**src/rtl/alu_exec_ctrl_pkg.sv**
```systemverilog
// Shared encodings for the ALU execution controller: opcodes, condition codes,
// flag bit positions, controller states and small decode helpers.
package alu_exec_ctrl_pkg;

    typedef enum logic [3:0] {
        OP_ADD  = 4'b0000,
        OP_ADC  = 4'b0001,
        OP_SUB  = 4'b0010,
        OP_AND  = 4'b0011,
        OP_OR   = 4'b0100,
        OP_XOR  = 4'b0101,
        OP_MOVN = 4'b0110,
        OP_MOV  = 4'b0111,
        OP_LSL  = 4'b1000,
        OP_LSR  = 4'b1001,
        OP_ASR  = 4'b1010,
        OP_CMP  = 4'b1011,
        OP_NOP0 = 4'b1100,
        OP_NOP1 = 4'b1101,
        OP_NOP2 = 4'b1110,
        OP_NOP3 = 4'b1111
    } op_e;

    typedef enum logic [1:0] {
        COND_AL = 2'b00,
        COND_EQ = 2'b01,
        COND_MI = 2'b10,
        COND_CS = 2'b11
    } cond_e;

    localparam int FLAG_N = 3;
    localparam int FLAG_Z = 2;
    localparam int FLAG_C = 1;
    localparam int FLAG_V = 0;

    typedef enum logic [1:0] {
        ST_IDLE = 2'b00,
        ST_RD   = 2'b01,
        ST_EX   = 2'b10,
        ST_WB   = 2'b11
    } state_e;

    // True when the condition field allows execution given the current flags.
    function automatic logic cond_pass(input logic [1:0] cond, input logic [3:0] f);
        logic pass;
        case (cond_e'(cond))
            COND_AL: pass = 1'b1;
            COND_EQ: pass = f[FLAG_Z];
            COND_MI: pass = f[FLAG_N];
            default: pass = f[FLAG_C];
        endcase
        return pass;
    endfunction

    // Everything from ADD up to ASR writes its result back to Rd.
    function automatic logic op_writes_reg(input logic [3:0] op);
        return op <= OP_ASR;
    endfunction

    // Only the add/subtract group and CMP update the architectural flags.
    function automatic logic op_writes_flags(input logic [3:0] op);
        return (op <= OP_SUB) || (op == OP_CMP);
    endfunction

    // The top four encodings are reserved as no-operations.
    function automatic logic op_is_nop(input logic [3:0] op);
        return op >= OP_NOP0;
    endfunction

endpackage

```
**src/rtl/alu_regfile.sv**
```systemverilog
// Register file: NREG x DATA_W storage with two registered read ports that
// double as the ALU operand registers, one write port and a combinational
// debug read port.
module alu_regfile #(
    parameter int DATA_W = 16,
    parameter int NREG   = 8
) (
    input  logic              clk,
    input  logic              rst,
    input  logic              rd_en,
    input  logic [2:0]        rd_a_addr,
    input  logic [2:0]        rd_b_addr,
    output logic [DATA_W-1:0] rd_a_data,
    output logic [DATA_W-1:0] rd_b_data,
    input  logic              we,
    input  logic [2:0]        wr_addr,
    input  logic [DATA_W-1:0] wr_data,
    input  logic [2:0]        dbg_addr,
    output logic [DATA_W-1:0] dbg_data
);

    logic [DATA_W-1:0] regs_q [NREG];
    logic [DATA_W-1:0] regs_d [NREG];
    logic [DATA_W-1:0] rd_a_q, rd_a_d;
    logic [DATA_W-1:0] rd_b_q, rd_b_d;

    // Next register contents: full-width write of one entry when enabled.
    always_comb begin
        regs_d = regs_q;
        if (we) begin
            regs_d[wr_addr] = wr_data;
        end
    end

    // Read ports capture the pre-write contents, so Rd == Rs sees one value.
    always_comb begin
        rd_a_d = rd_a_q;
        rd_b_d = rd_b_q;
        if (rd_en) begin
            rd_a_d = regs_q[rd_a_addr];
            rd_b_d = regs_q[rd_b_addr];
        end
    end

    // Storage and operand registers, cleared by reset.
    always_ff @(posedge clk or posedge rst) begin
        if (rst) begin
            for (int i = 0; i < NREG; i++) begin
                regs_q[i] <= '0;
            end
            rd_a_q <= '0;
            rd_b_q <= '0;
        end else begin
            regs_q <= regs_d;
            rd_a_q <= rd_a_d;
            rd_b_q <= rd_b_d;
        end
    end

    assign rd_a_data = rd_a_q;
    assign rd_b_data = rd_b_q;
    assign dbg_data  = regs_q[dbg_addr];

endmodule

```
**src/rtl/alu_exec_ctrl.sv**
```systemverilog
// Execution controller: fetches one instruction at a time, reads operands,
// presents them to an external ALU and retires the result with condition
// and opcode-dependent write-back.
module alu_exec_ctrl
    import alu_exec_ctrl_pkg::*;
#(
    parameter int DATA_W = 16,
    parameter int NREG   = 8
) (
    input  logic              clk,
    input  logic              rst,
    input  logic              instr_valid,
    output logic              instr_ready,
    input  logic [15:0]       instr,
    output logic [3:0]        alu_op,
    output logic [DATA_W-1:0] alu_a,
    output logic [DATA_W-1:0] alu_b,
    output logic [6:0]        alu_ldsh,
    input  logic [DATA_W-1:0] alu_result,
    input  logic [3:0]        alu_flags,
    output logic              done,
    output logic              skipped,
    output logic [3:0]        flags,
    input  logic [2:0]        dbg_addr,
    output logic [DATA_W-1:0] dbg_data
);

    state_e            state_q, state_d;
    logic [15:0]       instr_q, instr_d;
    logic [3:0]        op_q, op_d;
    logic [6:0]        ldsh_q, ldsh_d;
    logic              cond_ok_q, cond_ok_d;
    logic [DATA_W-1:0] result_q, result_d;
    logic [3:0]        res_flags_q, res_flags_d;
    logic [3:0]        flags_q, flags_d;
    logic              rf_we;
    logic              flag_we;

    // State register; reset aborts any instruction in flight.
    always_ff @(posedge clk or posedge rst) begin
        if (rst) begin
            state_q <= ST_IDLE;
        end else begin
            state_q <= state_d;
        end
    end

    // Next state: only the hand-off out of IDLE waits on the requester.
    always_comb begin
        state_d = state_q;
        case (state_q)
            ST_IDLE: if (instr_valid && instr_ready) state_d = ST_RD;
            ST_RD:   state_d = ST_EX;
            ST_EX:   state_d = ST_WB;
            default: state_d = ST_IDLE;
        endcase
    end

    // Control outputs decoded from state and the latched instruction.
    always_comb begin
        instr_ready = (state_q == ST_IDLE);
        done        = (state_q == ST_WB);
        skipped     = (state_q == ST_WB) && (!cond_ok_q || op_is_nop(op_q));
        rf_we       = (state_q == ST_WB) && cond_ok_q && op_writes_reg(op_q);
        flag_we     = (state_q == ST_WB) && cond_ok_q && op_writes_flags(op_q);
    end

    // Datapath captures: instruction in IDLE, decode in RD, ALU outputs in EX.
    always_comb begin
        instr_d     = instr_q;
        op_d        = op_q;
        ldsh_d      = ldsh_q;
        cond_ok_d   = cond_ok_q;
        result_d    = result_q;
        res_flags_d = res_flags_q;
        flags_d     = flags_q;
        if (state_q == ST_IDLE && instr_valid) begin
            instr_d = instr;
        end
        if (state_q == ST_RD) begin
            op_d      = instr_q[13:10];
            ldsh_d    = instr_q[6:0];
            cond_ok_d = cond_pass(instr_q[15:14], flags_q);
        end
        if (state_q == ST_EX) begin
            result_d    = alu_result;
            res_flags_d = alu_flags;
        end
        if (flag_we) begin
            flags_d = res_flags_q;
        end
    end

    // Datapath registers, all cleared by reset.
    always_ff @(posedge clk or posedge rst) begin
        if (rst) begin
            instr_q     <= '0;
            op_q        <= '0;
            ldsh_q      <= '0;
            cond_ok_q   <= 1'b0;
            result_q    <= '0;
            res_flags_q <= '0;
            flags_q     <= '0;
        end else begin
            instr_q     <= instr_d;
            op_q        <= op_d;
            ldsh_q      <= ldsh_d;
            cond_ok_q   <= cond_ok_d;
            result_q    <= result_d;
            res_flags_q <= res_flags_d;
            flags_q     <= flags_d;
        end
    end

    alu_regfile #(
        .DATA_W(DATA_W),
        .NREG  (NREG)
    ) u_regfile (
        .clk      (clk),
        .rst      (rst),
        .rd_en    (state_q == ST_RD),
        .rd_a_addr(instr_q[9:7]),
        .rd_b_addr(instr_q[6:4]),
        .rd_a_data(alu_a),
        .rd_b_data(alu_b),
        .we       (rf_we),
        .wr_addr  (instr_q[9:7]),
        .wr_data  (result_q),
        .dbg_addr (dbg_addr),
        .dbg_data (dbg_data)
    );

    assign alu_op   = op_q;
    assign alu_ldsh = ldsh_q;
    assign flags    = flags_q;

endmodule

```
**config.mk**
```make
export PLATFORM = asap7
export DESIGN_NAME = alu_exec_ctrl
export DESIGN_NICKNAME = d
export VERILOG_FILES = /design/src/rtl/alu_exec_ctrl_pkg.sv /design/src/rtl/alu_regfile.sv /design/src/rtl/alu_exec_ctrl.sv
export SDC_FILE = /design/constraint.sdc
export NUM_CORES = 1
export LEC_CHECK = 0
export BUFFER_PORTS_ARGS = -buffer_cell BUFx2_ASAP7_75t_R
export CAP_MARGIN = 10
export CORE_MARGIN = 3
export CORE_UTILIZATION = 45
export CORNER = BC
export DETAILED_ROUTE_END_ITERATION = 12
export GPL_TIMING_DRIVEN = 0
export HOLD_SLACK_MARGIN = 5.0
export PLACE_DENSITY_LB_ADDON = 0.15
export SLEW_MARGIN = 20
export SYNTH_ARGS = -nofsm -noshare
export SYNTH_HDL_FRONTEND = slang
export SYNTH_SLANG_ARGS = --single-unit
```
**constraint.sdc**
```tcl
# times in ps, capacitances in fF
create_clock -name clk -period 420 [get_ports clk]
set_input_delay 63 -clock clk [delete_from_list [all_inputs] [get_ports clk]]
set_output_delay 63 -clock clk [all_outputs]
set_load 0.5 [all_outputs]
```
### Yosys cells after proc, flatten, opt, wreduce, memory -nomap -nowiden

Index checks and enable logic that the tools add are counted.

| storage, ports and cells | value |
|---|---|
| register bits after elaboration | 214 |
| bits of input ports | 42 |
| output and inout bits | 66 |
| word-level logic and storage cells | 61 |

| cells by class | value |
|---|---|
| magnitude comparators | 7 |
| equality and inequality tests | 7 |
| muxes and demuxes | 15 |
| bitwise gates (word level) | 3 |
| reduce and logical (&&, ||, !) cells | 11 |

Operator list:

| kind | number |
|---|---|
| binary-select mux 16 bit (select 3 bit) | 3 |
| bitwise mux 128 bit | 1 |
| two-way mux 16 bit | 7 |
| demux 16 bit (select 3 bit) | 1 |
| greater-or-equal comparator 4 bit (second input constant) | 4 |
| inverter 3 -> 4 bit | 3 |
| equality test 2 bit (second input constant) | 3 |
| logical AND 1 bit | 6 |
| one-hot mux 2 bit (3 select lines) | 1 |
| equality test 2 x 1 -> 1 bit (second input constant) | 2 |
| equality test 4 bit (second input constant) | 1 |
| less-or-equal comparator 4 x 2 -> 1 bit (second input constant) | 1 |
| less-or-equal comparator 4 bit (second input constant) | 1 |
| logical NOT 2 bit | 2 |
| < comparator 4 x 1 -> 1 bit (second input constant) | 1 |
| one-hot mux 1 bit (3 select lines) | 1 |
| logical OR 1 bit | 2 |
| two-way mux 2 bit | 1 |
| inequality test 2 x 1 -> 1 bit (second input constant) | 1 |
| logical NOT 1 bit | 1 |

### Depth between registers and ports, before layout

Gate-level depths: netlist (run 1).

| logic depth | value |
|---|---|
| depth after elaboration | 6 |
| gate-level depth with buffers | 8 |
| gate-level depth less buffers | 5 |

### Hierarchy

From an unflattened synthesis (run 1), not the netlist that was laid out.

| unflattened totals | value |
|---|---|
| cells, all modules | 1438 |
| area, all modules | 193.156 µm² |

By module, submodules not included:

| module | instances | cells each | area an instance (µm²) | sequential area each (µm²) |
|---|---|---|---|---|
| alu_regfile | 1 | 1206 | 157.799 | 60.653 |
| alu_exec_ctrl | 1 | 232 | 35.356 | 20.470 |

### Least setup slack after synthesis (run 1)

OpenSTA, ideal clock, no wires.

| timing path | value |
|---|---|
| path type | input port to output port |
| start | input port dbg_addr[0] |
| end | output port dbg_data[10] |
| arrival time | 178.2 ps |
| required time | 357.0 ps |
| setup slack | 178.8 ps |
| stages on the path | 6 |
| buffers on the path | 2 |
| cells stage by stage | BUFx2 > INVx1 > BUFx2 > OA211x2 > AO21x1 > OA21x2 |

| between the ends | value |
|---|---|
| word-level cells in the longest chain between the ends | 4 |

RTL lines:

| item | RTL line | source |
|---|---|---|
| start, declared | alu_exec_ctrl.sv:24 | `input logic [2:0] dbg_addr,` |
| inverter 3 -> 4 bit (implied by the code) | alu_regfile.sv:62 | `assign dbg_data = regs_q[dbg_addr];` |
| binary-select mux 16 bit (select 3 bit) | alu_regfile.sv:62 |  |
| two-way mux 16 bit (implied by the code) (2 in series) | alu_regfile.sv:62 |  |
| end, declared | alu_exec_ctrl.sv:25 | `output logic [DATA_W-1:0] dbg_data` |

Every way passes these cells. The select of a mux whose other input is x is not followed.

### Final worst setup path (run 1)

| timing path | value |
|---|---|
| start | input port dbg_addr[1] |
| end | output port dbg_data[14] |

The elaborated chain is that of the path after synthesis.

==> results of run 1 <==
[worst min-delay path by stage]
stage	slack, ps	endpoint
2_1_floorplan	37	u_regfile.rd_a_data[0]$_DFFE_PP0P_
3_3_place_gp	39	u_regfile.rd_a_data[11]$_DFFE_PP0P_
3_5_place_dp	38	u_regfile.rd_a_data[3]$_DFFE_PP0P_
4_1_cts	9	result_q[7]$_DFFE_PP0P_
5_1_grt	7	result_q[7]$_DFFE_PP0P_
6_report	11	result_q[7]$_DFFE_PP0P_
[cell type report]
class	instances	area [um^2]	share of cell area
multi-input cells	894	90.5	0.412
flip-flops and latches	214	81.1	0.370
repair buffers	143	10.9	0.0498
tie cells	214	9.36	0.0427
plain buffers	119	9.19	0.0419
clock buffers	47	7.68	0.0350
inverters	144	6.37	0.0290
well taps	148	4.32	0.0197
[power by group through the flow]
stage / logic [W] / clock network [W] / registers, W
finish: 0.00225 / 0.000757 / 0.00139
global route: 0.00233 / 0.000783 / 0.00140
CTS: 0.00223 / 0.000758 / 0.00138
detailed placement: 0.00222 / 0 / 0.00140
global placement: 0.00220 / 0 / 0.00140
floorplan: 0.00177 / 0 / 0.00135
[flip-flops by register name, summed over array words and instances, names as in the netlist]
| signal | cells |
|---|---|
| res_flags_q | 4 |
| u_regfile.regs_q | 128 |
| instr_q | 16 |
| alu_ldsh | 7 |
| result_q | 16 |
| flags | 4 |
| u_regfile.rd_b_data | 16 |
| u_regfile.rd_a_data | 16 |
| state_q | 2 |
| alu_op | 4 |
| cond_ok_q | 1 |
[cells by family (layout without fill, tap and decap cells)]
family	Yosys count	count (layout)
XOR/XNOR	1	1
buffers and inverters	263	453
flip-flops	214	214
AO/OA/AOI/OAI	474	474
AND/OR/NAND/NOR	419	419
other	1	214
[worst max-delay path: stages]
cell,delay (ps)
BUFx2,18
INVx1,25
BUFx2,35
OA211x2,34
OR3x1,20
OA21x2,14
BUFx2,14
[routing by layer]
metal,track usage,up-vias
M4,0.0447,219
M6,0,0
M1,-,5207
M5,0.0291,6
M7,0,-
M3,0.199,1476
M2,0.223,8555
[cells in the final DEF, fill, tap and decap left out, types with 16 or more instances in the layout]
cell / n
BUFx2: 253
NAND2x1: 233
DFFASRHQNx1: 214
TIEHIx1: 214
INVx1: 143
OA211x2: 142
OA21x2: 142
AND2x2: 86
AO21x1: 65
AOI21x1: 64
OR3x1: 45
BUFx8: 33
NOR2x1: 23
OA22x2: 20
AOI22x1: 18
OR4x1: 16
[per-stage QoR]
step / hold WS (ps) / worst slack [ps] / instance area [um^2] / std cells
CTS: 9.09 / 131 / 219 / 1923
detailed placement: 38.4 / 134 / 209 / 1838
finish: 11.2 / 126 / 219 / 1923
global placement: 38.5 / 64.1 / 208 / 1836
floorplan: 37.2 / 159 / 196 / 1585
global route: 7.11 / 124 / 219 / 1923
[cell usage after synthesis, types with 2 or more instances]
cell type / n
OAI22x1: 10
OA21x2: 142
AOI22x1: 18
OA222x2: 10
OR2x2: 10
NAND2x1: 233
INVx1: 144
AND4x1: 3
OR3x2: 2
OR4x1: 16
OR3x1: 45
OA22x2: 20
AO21x1: 65
OA211x2: 142
AOI21x1: 64
BUFx6f: 5
NOR2x1: 23
AND2x2: 86
AO32x1: 2
DFFASRHQNx1: 214
BUFx3: 7
BUFx2: 106
==> metrics.cfg, run 1 <==
[critical_path]
critPathCaptureType = output port
path_class = input port to output port
reg2reg_to = u_regfile.regs_q[113]$_DFFE_PP0P_
worst-path-max-fanout = 10
rrSetupSlack_ps = 168
crit_start = dbg_addr[1]
reg2reg_from = instr_q[9]$_DFFE_PP0P_
startpoint_type = input port
ff2ff_path_depth = 7
endpoint = dbg_data[14]
crit_required_ps = 357
worstPathArrival_ps = 231

[routing]
remaining_drc_errors = 0
drt_first_pass_iters = 4
via_per_inst = 8.04
totalWireLength_um = 6150
wire_per_inst_um = 3.20
top_layer = M6
drtIter0Drc = 388
m4_length_um = 961
vias = 15463
m2_length_um = 2060
antenna_left = 0
wl_m3_um = 2830

[pwr]
internal_power_w = 0.00265
p_clk_frac = 0.172
power_density_mw_per_mm2 = 20000
power.total_w = 0.00440
vdd_drop_max_mv = 4.91
power.leakage_nw = 115
switching_share = 0.398
pwr-share-comb = 0.512
p_seq_frac = 0.316
p_sw_w = 0.00175

[floorplanning]
io_pins = 108
rows = 74
core_um2 = 407
die_area_um2 = 697
die_w_um = 26.4
die_h_um = 26.4
start_util = 0.460

[clock_tree]
postCtsHoldBufs = 38
cts_buffers = 26
clk_path_buf_depth = 3
clk_pin_slew_worst_paths_ps = 12
post_cts.repair.setup_buffers = 0
clockRootBuffer = BUFx4
clkLatencyLatePin_ps = 77
cts_htree_levels = 1
cts_tree = done
clkSinkCount = 214
cts-resized-gates = 0

[logic_synthesis]
ys_ff_latch = 214
yosys-top-cells-area = DFFASRHQNx1 43%, NAND2x1 11%, OA211x2 8.9%
syn_area_per_cell_um2 = 0.136
synth_warnings = 1
yosys.area_share.simple = 0.198
synth_cells = 1372
async_reset_ff_frac = 1.00
synth-main-ff-cell = DFFASRHQNx1
seq_area_frac_synth = 0.433
synth_comb_area_leader = compound AO/OA/AOI/OAI gates
yosys.area_share.adder = 0
synth_xor_area_frac = 0.000857
netlist.top_cell.by_area = DFFASRHQNx1
synth_top_area_share = 0.433
syn_area_um2 = 187
synth_compound_area_frac = 0.285
synth_cell_types = 27

[timing]
skew_ps = 6.25
min_period_ps = 294
worst_slew_margin_rel = 0.381
fin_setup_tns_ps = 0
final.period_utilization = 0.699
hold_violations = 0
clock.fmax_mhz = 3400
worstMarginPinSlew_ps = 198
rsz0062_at_grt = false
slew_violations = 0
setup_viol = 0

[grt]
track_usage = 0.101
grt_pass1_wl_um = 8580
grt_pass1_vias = 13223
gr-total-overflow = 0
grt_max_degree = 81

[place]
place_congestion = 0.644
io_buffers = 103
hpwl_um = 4620

[outcome]
status = complete, no violations

[finish]
n_fill_cell = 2301
diodes = 0
final_layout_size_suffix_gt1_frac = 0.407
finish.net_count = 1798
fin_util = 0.540
syn2layout_area_growth_pct = 17.3

[worst_hold_path]
min_from = alu_result[7]
holdPathStages = 3
hp-class = input port to flip-flop

[run]
maxCapViolations = 0

Note: power is estimated with default switching activity, not from simulation.
==> inputs of run 2 (changes only) <==
- clock period: 420 -> 300 ps (I/O delays scaled with it)
==> run 2 against run 1 <==
Compared with the run above:
- non-clock buffer count rose by 75
- cell count rose by 3.9%
- routed wire length rose by 1.0%
- flip-flop and latch count did not move
- core utilization rose by 1.3 points
- sequential power rose by 40%
- via count rose by 2.3%
- setup slack got worse by 97 ps
- register-to-register slack got worse by 120 ps
==> metrics.cfg, run 2 (synthesis results as in run 1) <==
[outcome]
status = complete, no violations  ; unchanged

[critical_path]
path_class = flip-flop to output port  ; was input port to output port
worst-path-max-fanout = 4  ; was 10
crit_required_ps = 255  ; was 357 ps
worst-path-stages = 5  ; was 7
endpoint = dbg_data[1]  ; was dbg_data[14]
critPathCaptureType = output port  ; unchanged
reg2reg_from = instr_q[9]$_DFFE_PP0P_  ; unchanged
crit_start = u_regfile.regs_q[81]$_DFFE_PP0P_  ; was dbg_addr[1]
path_delay_family = compound AO/OA/AOI/OAI gates  ; was buffers and inverters
reg2reg_to = u_regfile.regs_q[113]$_DFFE_PP0P_  ; unchanged
startpoint_type = flip-flop  ; was input port
worstPathCellList = NAND2x1 > OA211x2 > AO21x1 > OA21x2 > BUFx2  ; was BUFx2 > INVx1 > BUFx2 > OA211x2 > OR3x1 > OA21x2 > BUFx2
ff2ff_path_depth = 7  ; unchanged
critPathBufInv = 1  ; was 4
cp_slowest_cell = DFFASRHQNx1  ; was BUFx2
critical_path.max_stage_delay_ps = 62  ; was 35 ps
worstPathArrival_ps = 226  ; was 231 ps
rrSetupSlack_ps = 47  ; was 168 ps

[routing]
drt_first_pass_iters = 4  ; unchanged
via_per_inst = 7.92  ; was 8.04
wire_per_inst_um = 3.11  ; was 3.20 um
drtIter0Drc = 396  ; was 388
remaining_drc_errors = 0  ; unchanged
totalWireLength_um = 6210  ; was 6150 um
vias = 15815  ; was 15463
antenna_left = 0  ; unchanged

[timing]
skew_ps = 5.45  ; was 6.25 ps
slew_violations = 0  ; unchanged
min_period_ps = 271
setup_viol = 0  ; unchanged
worstMarginPinSlew_ps = 229  ; was 198 ps
worst_slew_margin_rel = 0.283  ; was 0.381
rsz0062_at_grt = false  ; unchanged
final.period_utilization = 0.902
hold_violations = 0  ; unchanged
clock.fmax_mhz = 3690

[place]
hpwl_um = 4620  ; unchanged
place_congestion = 0.644  ; unchanged
place_area_um2 = 209  ; unchanged
io_buffers = 103  ; unchanged

[clock_tree]
clk_pin_slew_worst_paths_ps = 13  ; was 12 ps
clkSinkCount = 214  ; unchanged
cts_buffers = 26  ; unchanged
clkLatencyLatePin_ps = 76  ; was 77 ps
cts_tree = done  ; unchanged
clockRootBuffer = BUFx4  ; unchanged
clk_path_buf_depth = 3  ; unchanged
cts_htree_levels = 1  ; unchanged
post_cts.repair.setup_buffers = 0  ; unchanged

[grt]
grt_max_degree = 81  ; unchanged
use_m2 = 0.224  ; was 0.223
grt_pass1_wl_um = 8710  ; was 8580 um
gr-total-overflow = 0  ; unchanged
track_usage = 0.103  ; was 0.101
grt.m3_usage = 0.204  ; was 0.199
grt_pass1_vias = 13660  ; was 13223
gr-max-usage-layer = M2  ; unchanged
grt_use_m4 = 0.0444  ; was 0.0447

[finish]
diodes = 0  ; unchanged
largest_register = u_regfile.regs_q  ; unchanged
n_fill_cell = 2326  ; was 2301
final_cell_mix = 328 x BUFx2, 233 x NAND2x1, 214 x DFFASRHQNx1, 214 x TIEHIx1, 143 x INVx1  ; was 253 x BUFx2, 233 x NAND2x1, 214 x DFFASRHQNx1, 214 x TIEHIx1, 143 x INVx1
register_area_um2 = 81.1  ; unchanged
final_common_cell = BUFx2  ; unchanged
multi_input_area_um2 = 90.5  ; unchanged
syn2layout_area_growth_pct = 20.2  ; was 17.3%
final_layout_size_suffix_gt1_frac = 0.431  ; was 0.407
largest_reg_flops = 128  ; unchanged
finalInstanceArea_um2 = 225  ; was 219 um^2
finish.net_count = 1873  ; was 1798

[floorplanning]
start_util = 0.460  ; unchanged
die_w_um = 26.4  ; unchanged
core_um2 = 407  ; unchanged
die_h_um = 26.4  ; unchanged
rows = 74  ; unchanged
io_pins = 108  ; unchanged
die_area_um2 = 697  ; unchanged

[pwr]
power.leakage_nw = 119  ; was 115 nW
power_density_mw_per_mm2 = 28000  ; was 20000 mW/mm^2
power.total_w = 0.00629  ; was 0.00440 W
vdd_drop_max_mv = 6.87  ; was 4.91 mV

[run]
maxCapViolations = 0  ; unchanged

[worst_hold_path]
hp-class = input port to flip-flop  ; unchanged

run 2: cell types whose count changed in the layout (fill, tap and decap cells not counted):
cell   delta
BUFx2    +75
run 2: how the worst min path moves through the flow:
stage                                              startpoint                             endpoint  slack, ps  cells after the start
final                                                instr[1]               instr_q[1]$_DFFE_PP0P_         10                      4
after floorplan            u_regfile.rd_a_data[0]$_DFFE_PP0P_   u_regfile.rd_a_data[0]$_DFFE_PP0P_         37                      1
after CTS                                            instr[2]               instr_q[2]$_DFFE_PP0P_          5                      4
after global placement    u_regfile.rd_a_data[11]$_DFFE_PP0P_  u_regfile.rd_a_data[11]$_DFFE_PP0P_         39                      1
after detailed placement   u_regfile.rd_a_data[3]$_DFFE_PP0P_   u_regfile.rd_a_data[3]$_DFFE_PP0P_         38                      1
after global routing                                 instr[1]               instr_q[1]$_DFFE_PP0P_          6                      4
run 2: metal layers:
| layer | vias up | routed length (um) | part of all wire |
|---|---|---|---|
| M1 | 5357 | - | - |
| M2 | 8777 | 2110 | 0.34 |
| M3 | 1447 | 2890 | 0.47 |
| M4 | 232 | 929 | 0.15 |
| M5 | 2 | 282 | 0.045 |
| M6 | 0 | 0 | 0 |
| M7 | - | 0 | 0 |
run 2: metrics by stage:
step / hold WS [ps] / instances / setup TNS, ps / util / worst slack (ps)
after floorplan: 37.2 / 1585 / 0 / - / 56.8
after global placement: 38.5 / 1836 / -3909 / 0.512 / -37.9
after detailed placement: 38.4 / 1838 / 0 / 0.514 / 50.2
after CTS: 5.42 / 1996 / 0 / 0.553 / 29.1
after global routing: 5.70 / 1998 / 0 / 0.553 / 21.8
final: 9.55 / 1998 / 0 / 0.553 / 29.3
run 2: repair_timing:
action                    CTS  global route
resized for setup           0             0
hold buffers              111             2
hold endpoints to repair  106             2
run 2: worst register-to-register path: stages, from the launching register on:
cell         delay (ps)
DFFASRHQNx1          52
NAND2x1              42
OR2x2                26
BUFx2                24
NOR2x1               25
BUFx2                33
NAND2x1              18
OA21x2               17
run 2: where the power goes:
group / total (W) / leakage [nW] / internal (W) / switching (W)
logic: 0.00328 / 88.6 / 0.00158 / 0.00170
clock network: 0.00106 / 6.65 / 0.000655 / 0.000406
registers: 0.00195 / 23.8 / 0.00156 / 0.000387
total: 0.00629 / 119 / 0.00380 / 0.00249
run 2: layout make-up:
class	instances	area share
Tap cell	148	0.0192
Multi-Input combinational cell	894	0.402
Sequential cell	214	0.361
Inverter	144	0.0283
Tie cell	214	0.0416
Timing Repair Buffer	218	0.0729
Buffer	119	0.0408
Clock buffer	47	0.0342
